<file path="config.mk">
export PLATFORM = asap7
export DESIGN_NAME = bitwise_logic_pipe
export DESIGN_NICKNAME = d
export VERILOG_FILES = /design/src/rtl/bitwise_logic_pipe.sv
export SDC_FILE = /design/constraint.sdc
export NUM_CORES = 1
export LEC_CHECK = 0
export BUFFER_PORTS_ARGS = -buffer_cell BUFx3_ASAP7_75t_R
export CORE_ASPECT_RATIO = 0.75
export CORE_UTILIZATION = 35
export CORNER = BC
export DETAILED_ROUTE_END_ITERATION = 12
export PLACE_DENSITY = 0.59
export SETUP_SLACK_MARGIN = 40.0
export SYNTH_ARGS = -nofsm -noshare
export SYNTH_HDL_FRONTEND = slang
export SYNTH_SLANG_ARGS = --single-unit
</file>
<file path="constraint.sdc">
# times in ps, capacitances in fF
create_clock -name CLK -period 430 [get_ports CLK]
set_input_delay 21.5 -clock CLK [delete_from_list [all_inputs] [get_ports CLK]]
set_output_delay 21.5 -clock CLK [all_outputs]
set_load 2 [all_outputs]
</file>
<file path="src/rtl/bitwise_logic_pipe.sv">
// bitwise_logic_pipe
// One-stage registered bitwise ALU with a valid/ready handshake on each side
// and a saturating counter of accepted beats whose operands were equal.
//
// Ports:
//   CLK        - clock; all state changes on its rising edge
//   RSTn       - asynchronous active-low reset
//   IN_VALID   - operand beat valid
//   IN_READY   - block can take a beat: (not OUT_VALID) or OUT_READY
//   IN0, IN1   - operands A and B (WIDTH bits)
//   MODE       - operation select, sampled with the operands
//   OUT_VALID  - result register holds a beat
//   OUT_READY  - downstream takes the result
//   OUT0       - registered result (WIDTH bits)
//   EQ         - registered flag: the beat's IN0 equalled its IN1
//   CLR_CNT    - synchronous clear of MATCH_CNT, wins over increment
//   MATCH_CNT  - saturating count of accepted beats with IN0 == IN1
module bitwise_logic_pipe #(
    parameter int WIDTH     = 1,
    parameter int CNT_WIDTH = 8
) (
    input  logic                 CLK,
    input  logic                 RSTn,
    input  logic                 IN_VALID,
    output logic                 IN_READY,
    input  logic [WIDTH-1:0]     IN0,
    input  logic [WIDTH-1:0]     IN1,
    input  logic [2:0]           MODE,
    output logic                 OUT_VALID,
    input  logic                 OUT_READY,
    output logic [WIDTH-1:0]     OUT0,
    output logic                 EQ,
    input  logic                 CLR_CNT,
    output logic [CNT_WIDTH-1:0] MATCH_CNT
);

    logic             accept;
    logic             operands_equal;
    logic [WIDTH-1:0] result;

    // The output register is free when empty or being drained this cycle,
    // so a drain and a new acceptance can share one edge without a bubble.
    assign IN_READY       = !OUT_VALID || OUT_READY;
    assign accept         = IN_VALID && IN_READY;
    assign operands_equal = (IN0 == IN1);

    always_comb begin
        result = '0;
        unique case (MODE)
            3'd0:    result = ~(IN0 ^ IN1);
            3'd1:    result = IN0 ^ IN1;
            3'd2:    result = IN0 & IN1;
            3'd3:    result = IN0 | IN1;
            3'd4:    result = ~(IN0 & IN1);
            3'd5:    result = ~(IN0 | IN1);
            3'd6:    result = IN0;
            3'd7:    result = ~IN0;
            default: result = '0;
        endcase
    end

    // Result and flag load only on acceptance; operands of unaccepted
    // cycles never reach state.
    always_ff @(posedge CLK or negedge RSTn) begin
        if (!RSTn) begin
            OUT_VALID <= 1'b0;
            OUT0      <= '0;
            EQ        <= 1'b0;
        end else begin
            if (accept) begin
                OUT_VALID <= 1'b1;
                OUT0      <= result;
                EQ        <= operands_equal;
            end else if (OUT_READY) begin
                OUT_VALID <= 1'b0;
            end
        end
    end

    // Clear beats increment; increment stops at all-ones.
    always_ff @(posedge CLK or negedge RSTn) begin
        if (!RSTn) begin
            MATCH_CNT <= '0;
        end else if (CLR_CNT) begin
            MATCH_CNT <= '0;
        end else if (accept && operands_equal && (MATCH_CNT != '1)) begin
            MATCH_CNT <= MATCH_CNT + 1'b1;
        end
    end

endmodule

</file>
Word-level counts from Yosys, hierarchy flattened
Index checks and enable logic that the tools add are counted.
{ "word_totals": {"input_bits": 10, "latch_bits": 0, "mem_bits_ro": 0, "ramBits": 0, "n_memories": 0, "ff_bits": 11} }
{ "classes": {"n_shift": 0, "reduce_logical": 8, "order_cmp": 0, "n_div": 0, "bitwise": 7, "n_mux": 5, "mul": 0, "eq_ne": 9, "add_sub_neg": 1} }
{ "ops": {"columns": ["operator", "count"], "rows": [
  ["$mux W8", 2],
  ["$eq A3 B3 Y1 const B", 4],
  ["$add A8 B1 Y8 const B", 1],
  ["$ne A8 B8 Y1 const B", 1],
  ["$pmux W1 S8", 1],
  ["$eq A3 B2 Y1 const B", 2],
  ["$not A1 Y1", 4],
  ["$reduce_bool A2 Y1", 2],
  ["$eq A3 B1 Y1 const B", 1],
  ["$logic_and A1 B1 Y1", 3],
  ["$logic_not A3 Y1", 1],
  ["$mux W1", 2],
  ["$and A1 B1 Y1", 1],
  ["$eq A1 B1 Y1", 1],
  ["$logic_not A1 Y1", 1],
  ["$logic_or A1 B1 Y1", 1],
  ["$or A1 B1 Y1", 1],
  ["$xor A1 B1 Y1", 1]
]} }

Longest topological paths before layout
Gate-level depths: netlist (run 1).
{ "logic_depth": {"ltp_word": 7, "mapped_depth": 6, "ltp_nobuf": 4} }

Worst setup path after synthesis (run 1)
Ideal clock, no wire load.
{ "synth_timing": {"kind": "reg2reg", "from": "register MATCH_CNT[0]", "to": "register MATCH_CNT[6]", "stages_incl_launch_ff": 5, "slack_ps": 258.1, "setup_time_ps": 14.8, "period_less_slack_ps": 171.9, "required_time_ps": 415.2, "t_arrival_ps": 157.1, "cell_sequence": "DFFASRHQNx1 OR4x1 OR5x1 NAND2x1 AND3x2"} }
{ "synth_between": {"elab_chain_len": 3} }
{ "synth_lines": {"columns": ["item", "line", "source"], "rows": [
  ["start, declared", "34", "output logic [CNT_WIDTH-1:0] MATCH_CNT"],
  ["start signal, assigned", "87", "MATCH_CNT <= MATCH_CNT + 1'b1;"],
  ["$add A8 B1 Y8 / $ne A8 B8 Y1 (equally long branches)", "87, 86", null],
  ["$mux W8 / $logic_and A1 B1 Y1 (equally long branches)", "86", "end else if (accept && operands_equal && (MATCH_CNT != '1)) begin"],
  ["$mux W8 / $reduce_bool A2 Y1 (equally long branches)", null, null]
]} }
Parallel ways exist; a longest one is shown, timed or not. The select of a mux whose other input is x is not followed.
A chain may end at the register's enable or synchronous reset.

Worst setup path in the final report (run 1)
Ends and elaborated chain as after synthesis.

==> results_dict.tcl, run 1 <==
set metrics [dict create \
    synth_area_um2 10.0 \
    cts_tree "done" \
    fin_nets 124 \
    yosysWarnings 1 \
    die_w_um 8.19 \
    crit_fanout 4 \
    hold_path.class "primary input to flop" \
    numCtsBuffers 3 \
    maxCapViolCount 0 \
    multi_input_area_um2 4.84 \
    power_density_nw_per_um2 5540 \
    cp-startpoint "MATCH_CNT[0]$_DFFE_PN0P_" \
    clockBufferDepth 2 \
    n_antenna_cell 0 \
    pre_cts_ws_ps 253 \
    wirelength_m2_um 67 \
    drc 0 \
    syn_inst 77 \
    fillers 156 \
    drt-total-wl_um 186 \
    p_seq_frac 0.384 \
    crit_type "flop to flop" \
    cts-root-buf "BUFx2" \
    mostFrequentLayoutCells "BUFx3, INVx1, DFFASRHQNx1, TIEHIx1" \
    syn_avg_cell_area_um2 0.130 \
    path_cells "OR4x1, OR5x1, NAND2x1, AND3x2" \
    post-route-util 0.507 \
    cp-start-kind "flop" \
    dieArea_um2 54.4 \
    swShare 0.335 \
    grt_use_total 0.0475 \
    min_period_over_period 0.417 \
    grt_pass1_wl_um 321 \
    combPwrFrac 0.281 \
    r2r_start "MATCH_CNT[0]$_DFFE_PN0P_" \
    clock_latency_ps 30 \
    crit_path_top_delay_cell "DFFASRHQNx1" \
    max_slew_margin 0.867 \
    cp.arrival_ps 197 \
    rsz0062_at_grt "false" \
    synthFlopType "DFFASRHQNx1" \
    crit_cells 4 \
    grt_max_degree 12 \
    dp_hpwl_um 153 \
    rows 16 \
    finalSetupTns_ps 0 \
    reg2reg_slack_ps 251 \
    skew_ps 1.83 \
    io_pins 22 \
    worstPathRequired_ps 448 \
    num_vias 762 \
    setup_ws_ps 251 \
    ys_types 22 \
    slew_viol_final 0 \
    ys_ff_latch 11 \
    post_drt_wl_per_cell_um 1.28 \
    switchingPower_uw 25.0 \
    fin_crit_ps 179 \
    die_y_um 6.64 \
    htreeDepth 1 \
    reg2reg_depth 4 \
    first_pass_iters 2 \
    fmaxAchievable_ghz 5.57 \
    final_common_cell "BUFx3" \
    initial_core_util 0.378 \
    worst_setup_path_end_kind "flop" \
    status "completed" \
    route.m4.wl_um 15 \
    gp_congestion 0.460 \
    critPathMaxStageDelay_ps 54 \
    post-synth-top-area-cell "DFFASRHQNx1" \
    finalHoldViolations 0 \
    clkPwrFrac 0.335 \
    io_buffers 21 \
    async_reset_ff_frac 1.00 \
    wl_m3_um 90 \
    crit_family "simple AND/OR/NAND/NOR gates" \
    power_leakage_uw 0.00695 \
    cts.sinks 11 \
    area.sequential_um2 4.17 \
    yosysSeqAreaShare 0.415 \
    p_total_uw 74.6 \
    critPathCapture "MATCH_CNT[6]$_DFFE_PN0P_" \
    intPower_uw 49.6 \
    synth_area_leaders "DFFASRHQNx1, INVx1, NAND2x1" \
    final_layout_size_suffix_gt1_frac 0.363 \
    ant_nets 0 \
    setup_viol 0 \
    ir_drop_uv 1240 \
    vias_per_cell 5.26 \
    grt_pass1_vias 778 \
    clk_pin_slew_ps 15 \
    reg2reg_to "MATCH_CNT[6]$_DFFE_PN0P_" \
    drt-initial-drc-count 22 \
    syn_to_final_growth_pct 34.1 \
    critPathBufInv 0 \
    overflow 0 \
    synth_top_area_frac 0.415 \
    core_um2 26.6 \
    worst_pin_slew_ps 42.5 \
]
[sequential cells by signal, summed over array words and instances (netlist names)]
name and count:
OUT_VALID 1, MATCH_CNT 8, OUT0 1, EQ 1
[through the flow]
step                      cells  hold slack [ps]  instance area, um2
final                       145             3.24                13.5
after global routing        145             3.73                13.5
after CTS                   145             3.34                13.5
after detailed placement    138             26.0                13.0
after global placement      138             25.9                13.0
after floorplan              87             4.60                10.5
[cells in the mapped netlist (2+ instances only)]
cell and number:
INVx1 16, DFFASRHQNx1 11, NAND2x1 7, AND3x1 5, AO21x1 5, NOR2x1 5, OAI21x1 4, OA211x2 3
OR4x1 3, AND2x2 2, BUFx6f 2, OA21x2 2, XNOR2x1 2, XOR2x2 2
[how the worst min path moves through the flow]
stage,start,cells after the start,to
after floorplan,RSTn,0,EQ$_DFFE_PN0P_
after global placement,RSTn,1,MATCH_CNT[2]$_DFFE_PN0P_
after detailed placement,RSTn,1,MATCH_CNT[2]$_DFFE_PN0P_
after CTS,IN_VALID,3,OUT_VALID$_DFFE_PN0P_
after global routing,IN_VALID,3,OUT_VALID$_DFFE_PN0P_
final,IN_VALID,3,OUT_VALID$_DFFE_PN0P_
[layout make-up]
type	instances	share of cell area
clock buffer	4	0.0216
timing repair buffer	24	0.153
tie	11	0.0357
tap	32	0.0693
inverter	16	0.0519
sequential	11	0.310
multi-input combinational	47	0.359
[worst register-to-register path, stage delays in order (launching register included)]
cell         delay (ps)
DFFASRHQNx1          54
OR4x1                36
OR5x1                44
NAND2x1              12
AND3x2               21
[power by group through the flow]
stage          Clock [uW]  Sequential, uW  Combinational [uW]
6_report             25.0            28.6                21.0
5_1_grt              26.5            28.8                22.2
4_1_cts              25.5            28.7                21.1
3_5_place_dp            0            29.4                20.5
3_3_place_gp            0            29.3                20.4
2_1_floorplan           0            29.1                13.1
[cells by family after synthesis]
family / share of synthesized area
buffers and inverters: 0.0987
AOI/OAI and AO/OA: 0.145
DFF: 0.415
other: 0.00435
and+or+nand+nor: 0.257
adders and majority gates: 0.0131
xor gates and xnor gates: 0.0668
[layer usage]
layer  share of wire  vias to the layer above  GRT usage
M4             0.081                       17     0.0274
M5             0.070                        0     0.0250
M3              0.48                       33     0.0927
M2              0.36                      405     0.0906
M1                 -                      307          -
M7                 0                        -          0
M6                 0                        0          0
[timing repair]
item                                    4_1_cts  5_1_grt
endpoints found under the setup margin        0        0
hold buffers                                  3        0
setup buffers                                 0        0
hold endpoints to repair                     12        0
resized for setup                             0        0
Note: power is estimated with default switching activity, not from simulation.
==> inputs of run 2 (changes only) <==
--- a/config.mk
+++ b/config.mk
@@ -10,7 +10,7 @@
 export CORE_UTILIZATION = 35
 export CORNER = BC
 export DETAILED_ROUTE_END_ITERATION = 12
-export PLACE_DENSITY = 0.59
+export PLACE_DENSITY = 0.61
 export SETUP_SLACK_MARGIN = 40.0
 export SYNTH_ARGS = -nofsm -noshare
 export SYNTH_HDL_FRONTEND = slang
==> constraint.sdc (replaced) <==
# times in ps, capacitances in fF
create_clock -name CLK -period 155 [get_ports CLK]
set_input_delay 7.75 -clock CLK [delete_from_list [all_inputs] [get_ports CLK]]
set_output_delay 7.75 -clock CLK [all_outputs]
set_load 2 [all_outputs]
==> results_dict.tcl, run 2 (synthesis gave the netlist of run 1 again) <==
set metrics [dict create \
    area.sequential_um2 4.17 \
    slew_viol_final 0 \
    top_register "MATCH_CNT" \
    syn_to_final_growth_pct 50.4 \
    power_density_nw_per_um2 14300 \
    vias_per_cell 5.17 \
    grt_pass1_wl_um 348 \
    ant_nets 0 \
    drt-initial-drc-count 8 \
    crit_fanout 4 \
    fin_crit_ps 161 \
    post_drt_wl_per_cell_um 1.27 \
    clockBufferDepth 2 \
    hold_path.class "primary input to asynchronous set/reset pin" \
    dp_hpwl_um 160 \
    cts_tree "done" \
    critPathMaxStageDelay_ps 44 \
    drt-total-wl_um 204 \
    die_w_um 8.19 \
    p_total_uw 216 \
    core_um2 26.6 \
    dieArea_um2 54.4 \
    hold_ws_ps 0.116 \
    fmaxAchievable_ghz 6.20 \
    mostFrequentLayoutCells "BUFx3, DFFASRHQNx1, TIEHIx1, BUFx2" \
    grt_pass1_vias 815 \
    place_area_um2 13.7 \
    grt_use_total 0.0517 \
    worstPathRequired_ps 171 \
    largest_reg_flops 8 \
    max_slew_margin 0.883 \
    min_period_over_period 1.04 \
    worst_setup_path_end_kind "flop" \
    cp.arrival_ps 178 \
    numCtsBuffers 3 \
    crit_path_top_delay_cell "DFFASRHQNx1" \
    finalHoldViolations 0 \
    power_leakage_uw 0.00913 \
    fillers 154 \
    worst_pin_slew_ps 37.5 \
    setup_viol 7 \
    final_area_um2 15.1 \
    io_buffers 21 \
    finalSetupTns_ps -28.5 \
    final_layout_size_suffix_gt1_frac 0.512 \
    fin_nets 140 \
    cp-start-kind "flop" \
    pre_cts_ws_ps -9.09 \
    overflow 0 \
    grt_max_degree 12 \
    path_cells "OR4x1, OR5x1, NAND2x1, AND3x2" \
    multi_input_area_um2 4.90 \
    htreeDepth 1 \
    drc 0 \
    n_antenna_cell 0 \
    status "finished, violations left" \
    skew_ps 1.47 \
    ir_drop_uv 2540 \
    first_pass_iters 2 \
    setup_ws_ps -6.33 \
    cts.sinks 11 \
    die_y_um 6.64 \
    violations "setup timing" \
    clock_latency_ps 29 \
    crit_type "flop to flop" \
    final_common_cell "BUFx3" \
    clk_pin_slew_ps 15 \
    gp_congestion 0.485 \
    io_pins 22 \
    rows 16 \
    cts-root-buf "BUFx2" \
    rsz0062_at_grt "true" \
    initial_core_util 0.378 \
    num_vias 833 \
    maxCapViolCount 0 \
]
-- run 2: final cells by class --
cell class / count / area share
Multi-Input combinational cell: 47 / 0.324
Sequential cell: 11 / 0.276
Timing Repair Buffer: 40 / 0.233
Tap cell: 32 / 0.0618
Inverter: 16 / 0.0541
Tie cell: 11 / 0.0319
Clock buffer: 4 / 0.0193
-- run 2: per-layer routing --
layer / up-vias / GRT usage / wire length [um]
M1: 339 / - / -
M2: 439 / 0.113 / 85
M3: 42 / 0.0914 / 87
M4: 13 / 0.0335 / 20
M5: 0 / 0.0184 / 11
M6: 0 / 0 / 0
M7: - / 0 / 0
-- run 2: critical path, delay by kind of cell, from the launching register on --
kind	cells	cell delay, ps
flip-flops	1	44
AND/OR/NAND/NOR	4	104
-- run 2: final timing paths --
| kind | cells past startpoint | startpoint | end | slack [ps] |
|---|---|---|---|---|
| worst max-delay path | 4 | MATCH_CNT[3]$_DFFE_PN0P_ | MATCH_CNT[6]$_DFFE_PN0P_ | -6 |
| worst min-delay path | 3 | RSTn | MATCH_CNT[7]$_DFFE_PN0P_ | 0.1 |
| worst max register to register | 4 | MATCH_CNT[3]$_DFFE_PN0P_ | MATCH_CNT[6]$_DFFE_PN0P_ | -6 |
| worst min register to register | 1 | EQ$_DFFE_PN0P_ | EQ$_DFFE_PN0P_ | 38 |
| max in group asynchronous | 3 | RSTn | EQ$_DFFE_PN0P_ | 144 |
| min in group CLK | 4 | IN1 | EQ$_DFFE_PN0P_ | 0.9 |
-- run 2: timing repair --
item	4_1_cts	5_1_grt
resized for setup	7	2
pin swaps	2	1
cloned	0	0
hold buffers	6	1
endpoints found under the hold margin	14	1
setup buffers	2	2
endpoints found under the setup margin	16	17
-- run 2: power breakdown --
group          total (uW)  internal (uW)  switching, uW
Combinational        69.0           35.8           33.1
Clock                69.3           34.2           35.1
Sequential           78.1           74.1           4.04
Total                 216            144           72.3
-- run 2: per-stage QoR --
| stage | util | std cells |
|---|---|---|
| 2_1_floorplan | - | 87 |
| 3_3_place_gp | 0.516 | 146 |
| 3_5_place_dp | 0.516 | 146 |
| 4_1_cts | 0.556 | 158 |
| 5_1_grt | 0.568 | 161 |
| 6_report | 0.568 | 161 |
==> inputs of run 3 (changes only) <==
--- a/config.mk
+++ b/config.mk
@@ -10,7 +10,6 @@
 export CORE_UTILIZATION = 35
 export CORNER = BC
 export DETAILED_ROUTE_END_ITERATION = 12
-export PLACE_DENSITY = 0.61
 export SETUP_SLACK_MARGIN = 40.0
 export SYNTH_ARGS = -nofsm -noshare
 export SYNTH_HDL_FRONTEND = slang
==> results_dict.tcl, run 3 (synthesis gave the netlist of run 1 again) <==
set metrics [dict create \
    clk_pin_slew_ps 15 \
    status "finished, violations left" \
    setup_viol 8 \
    route.m4.wl_um 20 \
    skew_ps 1.50 \
    crit_fanout 3 \
    r2r_start "MATCH_CNT[2]$_DFFE_PN0P_" \
    holdPathStages 4 \
    n_antenna_cell 0 \
    final_common_cell "BUFx3" \
    grt_pass1_vias 847 \
    final_area_um2 15.4 \
    hold_path.class "primary input to flop" \
    min_period_over_period 1.06 \
    worstHoldStart "IN_VALID" \
    cp-start-kind "flop" \
    place_area_um2 13.7 \
    rsz0062_at_grt "true" \
    post-route-util 0.580 \
    drt-total-wl_um 199 \
    critPathMaxStageDelay_ps 44 \
    worst_setup_path_end_kind "flop" \
    finalHoldViolations 1 \
    crit_family "simple AND/OR/NAND/NOR gates" \
    hold_ws_ps -0.127 \
    dp_hpwl_um 159 \
    fillers 164 \
    drt-initial-drc-count 16 \
    ant_nets 0 \
    wirelength_m2_um 81 \
    syn_to_final_growth_pct 53.5 \
    first_pass_iters 3 \
    critPathBufInv 1 \
    slew_viol_final 0 \
    crit_path_top_delay_cell "DFFASRHQNx1" \
    core_um2 26.6 \
    ir_drop_uv 3380 \
    p_total_uw 218 \
    reg2reg_slack_ps -10 \
    gp_congestion 0.501 \
    io_pins 22 \
    fin_crit_ps 165 \
    power_leakage_uw 0.00963 \
    die_y_um 6.64 \
    final_layout_size_suffix_gt1_frac 0.519 \
    cts.sinks 11 \
    mostFrequentLayoutCells "BUFx3, DFFASRHQNx1, TIEHIx1, BUFx2, INVx1" \
    grt_max_degree 12 \
    clock_latency_ps 29 \
    initial_core_util 0.378 \
    vias_per_cell 5.15 \
    grt_use_total 0.0505 \
    numCtsBuffers 3 \
    cts-root-buf "BUFx2" \
    overflow 0 \
    worstPathRequired_ps 171 \
    rows 16 \
    dieArea_um2 54.4 \
    pre_cts_ws_ps -9.88 \
    fmaxAchievable_ghz 6.06 \
    die_w_um 8.19 \
    cts_tree "done" \
    htreeDepth 1 \
    violations "hold timing, setup timing" \
    drc 0 \
    wl_m3_um 86 \
    min_to "OUT_VALID$_DFFE_PN0P_" \
    reg2reg_depth 5 \
    reg2reg_to "MATCH_CNT[5]$_DFFE_PN0P_" \
    maxCapViolCount 0 \
    setup_ws_ps -9.92 \
    path_cells "OR4x1, BUFx3, OR4x2, NAND2x1, OA211x2" \
    max_slew_margin 0.886 \
    largest_reg_flops 8 \
    io_buffers 21 \
    clockBufferDepth 2 \
    cp.arrival_ps 181 \
    worst_pin_slew_ps 36.5 \
    power_density_nw_per_um2 14200 \
    crit_type "flop to flop" \
    grt_pass1_wl_um 342 \
    top_register "MATCH_CNT" \
    fin_nets 142 \
    post_drt_wl_per_cell_um 1.22 \
    num_vias 840 \
]
run 3: cell types whose count changed in the layout (fill, tap and decap cells not counted):
cell    before  now
BUFx6f       2    4
INVx2        8    6
INVx3        0    2
run 3: stage by stage:
stage / cells / hold WS (ps) / TNS, ps
2_1_floorplan: 87 / -9.15 / -82.3
3_3_place_gp: 146 / 12.2 / -18.6
3_5_place_dp: 146 / 12.2 / -29.0
4_1_cts: 159 / 0.826 / -32.1
5_1_grt: 163 / 0.472 / -57.2
6_report: 163 / -0.127 / -31.4
run 3: worst min-delay path: stages:
cell,delay (ps)
BUFx2,11
BUFx3,13
INVx1,6
NAND2x1,5
run 3: final cells by class:
class / count / area (um2) / area share
inverter: 16 / 0.846 / 0.0548
tie: 11 / 0.481 / 0.0312
multi-input combinational: 47 / 4.90 / 0.318
timing repair buffer: 42 / 3.81 / 0.247
sequential: 11 / 4.17 / 0.270
clock buffer: 4 / 0.292 / 0.0189
tap: 32 / 0.933 / 0.0605
run 3: layer usage:
| layer | share of wire | track usage |
|---|---|---|
| M2 | 0.41 | 0.103 |
| M6 | 0 | 0 |
| M3 | 0.43 | 0.0958 |
| M4 | 0.10 | 0.0320 |
| M7 | 0 | 0 |
| M5 | 0.055 | 0.0192 |
run 3: timing repair:
item	CTS	global route
gates resized for setup	7	6
pin swaps	2	8
hold buffers	7	0
endpoints found under the setup margin	16	18
hold endpoints to repair	14	0
setup buffers	2	4
run 3: how the worst max path moves through the flow:
stage,start,cells after the start,endpoint
6_report,MATCH_CNT[2]$_DFFE_PN0P_,5,MATCH_CNT[5]$_DFFE_PN0P_
5_1_grt,MATCH_CNT[2]$_DFFE_PN0P_,5,MATCH_CNT[5]$_DFFE_PN0P_
4_1_cts,MATCH_CNT[3]$_DFFE_PN0P_,4,MATCH_CNT[6]$_DFFE_PN0P_
3_5_place_dp,MATCH_CNT[2]$_DFFE_PN0P_,4,MATCH_CNT[6]$_DFFE_PN0P_
3_3_place_gp,MATCH_CNT[3]$_DFFE_PN0P_,4,MATCH_CNT[6]$_DFFE_PN0P_
2_1_floorplan,MATCH_CNT[0]$_DFFE_PN0P_,4,MATCH_CNT[6]$_DFFE_PN0P_
run 3: power breakdown:
part,total (uW),internal [uW],switching [uW]
sequential,78.1,74.1,4.03
combinational,71.3,37.8,33.5
clock,69.0,34.2,34.8
